===== src/rtl/fetch_queue.sv =====
// In-order {PC, instruction} buffer between fetch and decode.
// Tags each entry with a fetch-address exception flag and empties in one cycle on redirect.
module fetch_queue #(
   parameter int          DEPTH = 4,
   parameter int          PTR_W = 2,
   parameter logic [31:0] IM_LO = 32'h0000_3000,
   parameter logic [31:0] IM_HI = 32'h0000_6FFC
) (
   input  logic             clk,
   input  logic             reset,
   input  logic             flush,
   input  logic             in_valid,
   input  logic [31:0]      in_pc,
   input  logic [31:0]      in_instr,
   output logic             in_ready,
   output logic             out_valid,
   output logic [31:0]      out_pc,
   output logic [31:0]      out_instr,
   output logic             out_exc,
   input  logic             out_ready,
   output logic [PTR_W:0]   count
);

   localparam logic [PTR_W:0] FULL_CNT = (PTR_W+1)'(DEPTH);

   logic [31:0]      r_pc_mem    [DEPTH];
   logic [31:0]      r_instr_mem [DEPTH];
   logic             r_exc_mem   [DEPTH];

   logic [PTR_W-1:0] r_head;
   logic [PTR_W-1:0] r_tail;
   logic [PTR_W:0]   r_count;
   logic [PTR_W:0]   w_count_next;

   logic             w_push;
   logic             w_pop;
   logic             w_in_exc;

   // Handshakes depend on registered occupancy only, so in_ready never sees out_ready.
   assign in_ready  = (r_count != FULL_CNT);
   assign out_valid = (r_count != '0);
   assign w_push    = in_valid & in_ready;
   assign w_pop     = out_valid & out_ready;

   assign w_in_exc  = (in_pc[1:0] != 2'b00) | (in_pc < IM_LO) | (in_pc > IM_HI);

   always_comb begin
      w_count_next = r_count;
      case ({w_push, w_pop})
         2'b10:   w_count_next = r_count + (PTR_W+1)'(1);
         2'b01:   w_count_next = r_count - (PTR_W+1)'(1);
         default: w_count_next = r_count;
      endcase
   end

   // Entry storage is never cleared; the pointers and count alone define what is live.
   always_ff @(posedge clk) begin
      if (w_push) begin
         r_pc_mem[r_tail]    <= in_pc;
         r_instr_mem[r_tail] <= in_instr;
         r_exc_mem[r_tail]   <= w_in_exc;
      end
   end

   always_ff @(posedge clk) begin
      if (reset || flush) begin
         r_head  <= '0;
         r_tail  <= '0;
         r_count <= '0;
      end else begin
         if (w_push) r_tail <= r_tail + PTR_W'(1);
         if (w_pop)  r_head <= r_head + PTR_W'(1);
         r_count <= w_count_next;
      end
   end

   // Gate the head so an empty queue presents a clean bubble (nop at PC 0).
   always_comb begin
      out_pc    = 32'h0;
      out_instr = 32'h0;
      out_exc   = 1'b0;
      if (out_valid) begin
         out_pc    = r_pc_mem[r_head];
         out_instr = r_instr_mem[r_head];
         out_exc   = r_exc_mem[r_head];
      end
   end

   assign count = r_count;

endmodule


===== config.mk =====
export PLATFORM = ihp-sg13g2
export DESIGN_NAME = fetch_queue
export DESIGN_NICKNAME = d
export VERILOG_FILES = /design/src/rtl/fetch_queue.sv
export SDC_FILE = /design/constraint.sdc
export NUM_CORES = 1
export LEC_CHECK = 0
export ABC_CLOCK_PERIOD_IN_PS = 1700
export BUFFER_PORTS_ARGS = -buffer_cell sg13g2_buf_1
export CORE_MARGIN = 20
export CORE_UTILIZATION = 40
export DETAILED_ROUTE_END_ITERATION = 16
export MAX_ROUTING_LAYER = Metal4
export PLACE_DENSITY = 0.58
export SYNTH_ARGS = -nofsm -noshare
export SYNTH_HDL_FRONTEND = slang
export SYNTH_SLANG_ARGS = --single-unit

===== constraint.sdc =====
create_clock -name clk -period 1.7 [get_ports clk]
set_input_delay 0.17 -clock clk [delete_from_list [all_inputs] [get_ports clk]]
set_output_delay 0.17 -clock clk [all_outputs]
set_load 0.01 [all_outputs]

==> results of run 1 <==
cells by family after synthesis:
logic type             Yosys count  share of synthesized area
multiplexers                   325                     0.3219
flip-flops                     269                     0.5896
AND/OR/NAND/NOR                101                    0.04181
buffers and inverters           61                    0.03816
AO/OA/AOI/OAI                   12                   0.004950
XOR/XNOR                         5                   0.003247
other                            1                  0.0003247
placed cells by master (no fill, tap or decap), types with 2 or more instances in the layout:
| cell | instances |
|---|---|
| tiehi | 269 |
| dfrbpq_1 | 268 |
| mux2_1 | 260 |
| buf_1 | 201 |
| mux4_1 | 65 |
| and2_1 | 65 |
| buf_16 | 40 |
| buf_2 | 23 |
| buf_8 | 15 |
| nor2_1 | 8 |
| a21oi_1 | 7 |
| nand2_1 | 6 |
| nor4_1 | 5 |
| o21ai_1 | 4 |
| xor2_1 | 4 |
| buf_4 | 4 |
| inv_1 | 3 |
| nor2b_1 | 3 |
| nand3b_1 | 2 |
| nand3_1 | 2 |
| nor3_1 | 2 |
repair_timing:
action,CTS,global route
gates resized for setup,0,2
endpoints found under the setup margin,0,45
hold buffers,0,0
area by class of cell:
cell class | instances | area share
inverters | 3 | 0.0005969
clock buffers | 50 | 0.07495
repair buffers | 233 | 0.06739
multi-input cells | 443 | 0.3039
flip-flops and latches | 269 | 0.4818
tie cells | 269 | 0.07137
final timing paths:
| check | slack (ps) | to |
|---|---|---|
| hold reg to reg | 290 | r_exc_mem[3]$_DFFE_PP_ |
| setup reg to reg | 330 | r_instr_mem[1][11]$_DFFE_PP_ |
| setup / recovery | 130 | out_pc[3] |
| hold / removal | 100 | r_instr_mem[1][23]$_DFFE_PP_ |
registers in the layout (all words and copies together) (netlist names), named ones only:
signal       flops
r_instr_mem    128
r_pc_mem       128
r_exc_mem        4
count            3
r_head           2
r_tail           2
report_power, final:
group | switching, mW | internal, mW
registers | 0.306 | 9.75
clock network | 1.95 | 3.84
logic | 0.439 | 0.757
routing by layer:
metal | global-route usage | part of all wire | wire length, um
Metal3 | 0.1171 | 0.47 | 18390
Metal4 | 0 | 0.0012 | 46
Metal2 | 0.1553 | 0.53 | 20580
Metal5 | - | 0 | 0
==> results.cfg, run 1 <==
[run_status]
status = complete, no violations

[layout]
area_delta_synth_final_pct = 22.40
finalNetCount = 1331
antenna-diode-count = 0
fillers = 2934
drive_above_1_share = 0.06788
final-instance-count-excl-fill = 1267
fin_util = 0.5024
multi_input_area_um2 = 8314
stdcell_area_um2 = 27360
regArea_um2 = 13180

[logic_synthesis]
ys_ff_latch = 269
yosysTopAreaCellShare = 0.5896
synthTopCellsByCount = 269 x dfrbpq_1, 260 x mux2_1, 65 x and2_1, 65 x mux4_1, 19 x buf_4
synth.lib_cells_used.distinct = 30
yosysWarnings = 1
syn_area_per_cell_um2 = 28.88
synth_most_common_cell = dfrbpq_1
ys.flop_type = dfrbpq_1
synthTopCellsByArea = dfrbpq_1 59%, mux2_1 21%, mux4_1 11%
yosysTopAreaCell = dfrbpq_1
synthCells = 774
ys_seq_area_frac = 0.5896
syn_area_um2 = 22350

[die]
die_w_um = 276.4
die_h_um = 276.4
core-area_um2 = 54450
pin_count = 139
n_tap_cell = 0
dieArea_um2 = 76380
rows = 61
start_util = 0.4104

[setup_path]
slowest_delay_ps = 320
criticalPathCategory = flip-flop to output pin
r2r_start = count[0]$_SDFFE_PP0P_
cp_max_fo = 8
crit_path_end_kind = output pin
crit_slowest_cell = mux4_1
crit_buf_inv = 3
worstPathRequired_ps = 1530
arrival_ps = 1400
start_kind = flip-flop
cp_top_family = buffers and inverters
worst-path-stages = 5
ff2ff_path_depth = 6
path_cells = buf_4 -> buf_2 -> mux4_1 -> and2_1 -> buf_1

[route]
antenna_left = 0
avgViaCountPerCell = 5.425
vias = 6874
drt_pass1_iterations = 4
avgRoutedWirePerCell_um = 30.80
drc = 0
drt_wl_total_um = 39030
drtIter0Drc = 176

[clock_tree]
insertion_delay_ps = 310
path_clk_slew_ps = 30
htree_levels = 3
cts_buffers = 43
cts_setup_buffers = 0
cts_sinks = 269
root_buffer = buf_8
cts_tree = done
cts_max_path_buffers = 3

[sta]
tns_ps = 0
fmax_mhz = 637.6
layout_min_cycle_time_ps = 1568
drv_fanout = 0
finalWorstSetupSlack_ps = 131.6
rsz0062_at_grt = no
slew_viol_final = 0
holdWs_ps = 97.88
min_period_over_period = 0.9226
setup_viol_count_final = 0
slew_headroom = 0.8840
worst_pin_slew_ps = 290.8
hold_violations = 0
fin_skew_ps = 7.171

[global_routing]
grt_pass1_vias = 8012
grt_max_degree = 9
antenna_found_initial = 0
overflow = 0
grt.total_usage = 0.09296
grt_pass1_wl_um = 59220

[pwr]
p_leak_nw = 1875
power_mw = 17.04
vdd_drop_max_uv = 7009
power_density_nw_per_um2 = 622.9

[placed_design]
gp_congestion = 0.6363
dpl_cell_area_um2 = 25300
dp_hpwl_um = 29270
dp_slack_ps = 317.1
port_buffers = 138
place_inst = 1217

[min_path]
hp-start = in_instr[23]
hold_path_depth = 2
holdCritPathClass = input pin to flip-flop

[job]
maxCapViolCount = 0
No activity file was read; power rests on OpenSTA's default activity.
==> run 2: changes to the inputs <==
ABC_CLOCK_PERIOD_IN_PS = 1500   (was 1700)
clock period = 1.5 ns   (was 1.7 ns; I/O delays follow)
==> run 2 against run 1 <==
- sequential cell count unchanged
- clock skew shrank 2.4 ps
- routed wire length shrank 1.8%
- sequential power grew 13%
- clock-buffer cell count is the same
- first-iteration DRC count increased by 13%
- global-route usage is 0.12 points lower
- via count decreased by 0.51%
- non-clock buffer count down 5
- highest routed layer unchanged
==> results.cfg, run 2 (synthesis results as in run 1) <==
[setup_path]
crit_path_end_kind = output pin
r2r_slack_ps = 210
worstPathRequired_ps = 1350
r2r-end = r_pc_mem[3][22]$_DFFE_PP_
r2r_start = count[2]$_SDFFE_PP0P_
arrival_ps = 1240
cp_max_fo = 4
criticalPathCategory = flip-flop to output pin
ff2ff_path_depth = 5
start_kind = flip-flop

[die]
core-area_um2 = 54450
rows = 61
n_tap_cell = 0
die_h_um = 276.4
dieArea_um2 = 76380
start_util = 0.4104
pin_count = 139
die_w_um = 276.4

[run_status]
status = complete, no violations

[sta]
hold_violations = 0
tns_ps = 0
layout_min_cycle_time_ps = 1388
fin_skew_ps = 4.753
min_period_over_period = 0.9253
rsz0062_at_grt = no
worst_pin_slew_ps = 331.0
slew_viol_final = 0
setup_viol_count_final = 0
drv_fanout = 0
fmax_mhz = 720.5
slew_headroom = 0.8680

[route]
drt_wl_total_um = 38330
avgViaCountPerCell = 5.419
drc = 0
vias = 6839
antenna_left = 0
drtIter0Drc = 199
avgRoutedWirePerCell_um = 30.37
drt_pass1_iterations = 4

[layout]
regArea_um2 = 13180
area_delta_synth_final_pct = 23.31
final_cell_mix = 269 x tiehi, 268 x dfrbpq_1, 260 x mux2_1
multi_input_area_um2 = 8314
drive_above_1_share = 0.08875
fillers = 2903
layout_commonest_cell = tiehi
final-instance-count-excl-fill = 1262
finalNetCount = 1326
reg_top3 = r_instr_mem (128), r_pc_mem (128), r_exc_mem (4)
fin_util = 0.5061
antenna-diode-count = 0

[global_routing]
grt_pass1_vias = 7936
overflow = 0
grt.total_usage = 0.09180
grt_pass1_wl_um = 58410
grt_max_degree = 9
antenna_found_initial = 0

[placed_design]
gp_congestion = 0.6438
place_inst = 1212
dp_hpwl_um = 28840
port_buffers = 138

[clock_tree]
cts_sinks = 269
htree_levels = 3
path_clk_slew_ps = 30
cts_max_path_buffers = 3
cts_buffers = 43
postCtsHoldBufs = 0
root_buffer = buf_8
insertion_delay_ps = 310
cts_tree = done

[pwr]
power_density_nw_per_um2 = 699.8
p_leak_nw = 1870
pwr-share-comb = 0.070
switchingPower_mw = 3.019
power.share.switching = 0.1565
vdd_drop_max_uv = 9459
clkPwrFrac = 0.338
power.internal_mw = 16.27
seqPwrFrac = 0.591
power_mw = 19.29

[min_path]
hold_end = r_pc_mem[2][3]$_DFFE_PP_
hold_path_depth = 2
hp-start = in_pc[3]
holdCritPathClass = input pin to flip-flop

[job]
maxCapViolCount = 0
## run 2: cell count changes in the layout (fill, tap and decap cells not counted), sizes merged
cell | before | now
buf | 283 | 278
## run 2: layer usage
metal   global-route usage  wire [um]  up-vias
Metal2              0.1551      20050     2989
Metal5                   -          0        -
Metal1                   -          -     3827
Metal3              0.1143      18130       23
Metal4                   0        152        0
## run 2: area by class of cell
cell class	count	area share
Tie cell	269	0.07084
Sequential cell	269	0.4782
Inverter	3	0.0005925
Multi-Input combinational cell	443	0.3017
Timing Repair Buffer	228	0.07426
Clock buffer	50	0.07440
## run 2: how the worst max path moves through the flow
stage / cells past startpoint / start / end
after floorplan: 8 / count[0]$_SDFFE_PP0P_ / r_instr_mem[0][0]$_DFFE_PP_
after global placement: 6 / count[0]$_SDFFE_PP0P_ / r_pc_mem[1][25]$_DFFE_PP_
after detailed placement: 6 / count[0]$_SDFFE_PP0P_ / r_pc_mem[1][25]$_DFFE_PP_
after CTS: 5 / flip-flop / out_pc[13]
after global routing: 6 / count[0]$_SDFFE_PP0P_ / out_pc[19]
final: 5 / flip-flop / out_instr[15]
## run 2: power by group through the flow
stage / logic (mW) / registers (mW) / clock network, mW
global route: 1.50 / 11.5 / 6.87
finish: 1.36 / 11.4 / 6.53
CTS: 1.38 / 11.4 / 6.62
detailed placement: 1.36 / 11.5 / 0
global placement: 1.35 / 11.5 / 0
floorplan: 1.09 / 11.3 / 0
## run 2: through the flow
step	area, um2	worst slack [ps]	hold slack [ps]
floorplan	24290	367.5	262.5
global placement	25400	166.1	285.7
detailed placement	25400	162.3	290.2
CTS	27490	1.089	42.69
global route	27560	0.4935	42.48
finish	27560	112.0	78.15
## run 2: timing repair
item / CTS / global route
gates resized for setup: 11 / 15
cloned: 0 / 0
setup buffers: 1 / 0
setup endpoints to repair: 59 / 59
pin swaps: 1 / 0
## run 2: critical path, stage by stage (launching register included)
cell and delay, ps:
dfrbpq_1 220, buf_2 140, buf_4 150, mux4_1 230, and2_1 100, buf_1 100
==> run 3: changes to the inputs <==
CORE_UTILIZATION = 58   (was 40)
PLACE_DENSITY = 0.81   (was 0.58)
==> run 3 against run 2 <==
- via count rose by 4.1%
- sequential power barely moved
- sequential share of layout area rose by 0.076 points
- combinational power barely moved
- global-route usage rose by 3.5 points
- worst setup slack got worse by 23 ps
- final area fell by 0.12%
- clock-buffer cell count did not move
- non-clock buffer count rose by 4
- critical path type unchanged
- critical endpoint is now out_pc[23]
- largest cell class unchanged
- largest power group unchanged
==> results.cfg, run 3 (synthesis results as in run 1) <==
[die]
start_util = 0.5920
rows = 51
n_tap_cell = 0
pin_count = 139
die_h_um = 236.3
core-area_um2 = 37750
dieArea_um2 = 55840
die_w_um = 236.3

[sta]
slew_headroom = 0.8869
hold_violations = 0
slew_viol_final = 0
finalWorstSetupSlack_ps = 88.76
min_period_over_period = 0.9408
layout_min_cycle_time_ps = 1411
tns_ps = 0
fmax_mhz = 708.6
fin_skew_ps = 7.934
rsz0062_at_grt = no
worst_pin_slew_ps = 283.6
setup_viol_count_final = 0
drv_fanout = 0

[clock_tree]
insertion_delay_ps = 310
root_buffer = buf_8
htree_levels = 3
cts_buffers = 43
cts_sinks = 269
cts_tree = done
path_clk_slew_ps = 20
postCtsHoldBufs = 0
cts_max_path_buffers = 3

[setup_path]
r2r_start = count[0]$_SDFFE_PP0P_
start_kind = flip-flop
crit_slowest_cell = mux4_1
slowest_delay_ps = 280
r2r-end = r_instr_mem[0][13]$_DFFE_PP_
path_cells = buf_8 -> buf_4 -> mux4_1 -> and2_1 -> buf_1
crit_path_end_kind = output pin
ff2ff_path_depth = 6
worstPathRequired_ps = 1350
arrival_ps = 1260
cp-endpoint = out_pc[23]
r2r_slack_ps = 210
cp_max_fo = 8
criticalPathCategory = flip-flop to output pin

[pwr]
pwr-share-comb = 0.072
seqPwrFrac = 0.594
vdd_drop_max_uv = 9990
power.internal_mw = 16.27
power_density_nw_per_um2 = 700.0
switchingPower_mw = 3.000
p_leak_nw = 847.9
power.share.switching = 0.1557
clkPwrFrac = 0.335

[route]
drt_wl_total_um = 38180
drc = 0
drtIter0Drc = 273
antenna_left = 0
avgViaCountPerCell = 5.622
vias = 7117
drt_pass1_iterations = 4
avgRoutedWirePerCell_um = 30.16

[placed_design]
dp_slack_ps = 210.6
gp_congestion = 0.6330
dp_hpwl_um = 28230
port_buffers = 138

[layout]
layout_commonest_cell = tiehi
drive_above_1_share = 0.08057
final_cell_mix = 269 x tiehi, 265 x dfrbpq_1, 260 x mux2_1
area_delta_synth_final_pct = 23.16
finalNetCount = 1330
antenna-diode-count = 0
reg_top3 = r_instr_mem (128), r_pc_mem (128), r_exc_mem (4)

[run_status]
status = complete, no violations

[global_routing]
antenna_found_initial = 0
grt_pass1_vias = 8102
grt.total_usage = 0.1269
overflow = 0
grt_pass1_wl_um = 59020
grt_max_degree = 9

[job]
maxCapViolCount = 0

[min_path]
holdCritPathClass = input pin to flip-flop
[run 3: area by class of cell]
cell class	count	area (um2)
Sequential cell	269	13190
Clock buffer	50	2050
Inverter	3	16.33
Multi-Input combinational cell	443	8314
Fill cell	1504	10230
Tie cell	269	1952
Timing Repair Buffer	232	2009
[run 3: through the flow]
step           cell area [um2]  hold WS [ps]  power, mW    util  instances
2_1_floorplan            24290         262.5      12.43       -       1042
3_3_place_gp             25350         278.0      12.79  0.6715       1215
3_5_place_dp             25350         286.2      12.85  0.6715       1215
4_1_cts                  27470         48.50      19.32  0.7277       1265
5_1_grt                  27530         45.03      19.78  0.7291       1266
6_report                 27530         71.98      19.27  0.7291       1266
[run 3: what timing repair did]
| action | CTS | global route |
|---|---|---|
| gates resized for setup | 13 | 9 |
| setup buffers | 0 | 1 |
| setup endpoints to repair | 51 | 46 |
| pin swaps | 1 | 1 |
[run 3: power groups by stage]
stage          Clock [mW]  Sequential [mW]  Combinational [mW]
4_1_cts              6.50             11.4                1.38
3_3_place_gp            0             11.5                1.32
2_1_floorplan           0             11.3                1.09
5_1_grt              6.74             11.5                1.52
6_report             6.45             11.4                1.38
3_5_place_dp            0             11.5                1.35
[run 3: routing by layer]
layer   GRT usage  vias up  wire (um)
Metal1          -     3834          -
Metal2     0.2338     3226      21470
Metal3     0.1427       57      16470
Metal4          0        0        238
Metal5          -        -          0
[run 3: worst min-delay path by stage]
stage | from | end | depth (start not counted)
2_1_floorplan | r_exc_mem[3]$_DFFE_PP_ | r_exc_mem[3]$_DFFE_PP_ | 2
3_3_place_gp | r_exc_mem[3]$_DFFE_PP_ | r_exc_mem[3]$_DFFE_PP_ | 2
3_5_place_dp | r_exc_mem[3]$_DFFE_PP_ | r_exc_mem[3]$_DFFE_PP_ | 2
4_1_cts | flush | r_head[1]$_SDFFE_PP0P_ | 3
5_1_grt | flush | flip-flop | 3
6_report | flush | r_head[1]$_SDFFE_PP0P_ | 3
[run 3: worst max-delay path, delay by kind of cell (launching register included)]
| family | cells | cell delay, ps |
|---|---|---|
| buffers and inverters | 3 | 350 |
| flip-flops | 1 | 220 |
| multiplexers | 1 | 280 |
| AND/OR/NAND/NOR | 1 | 100 |
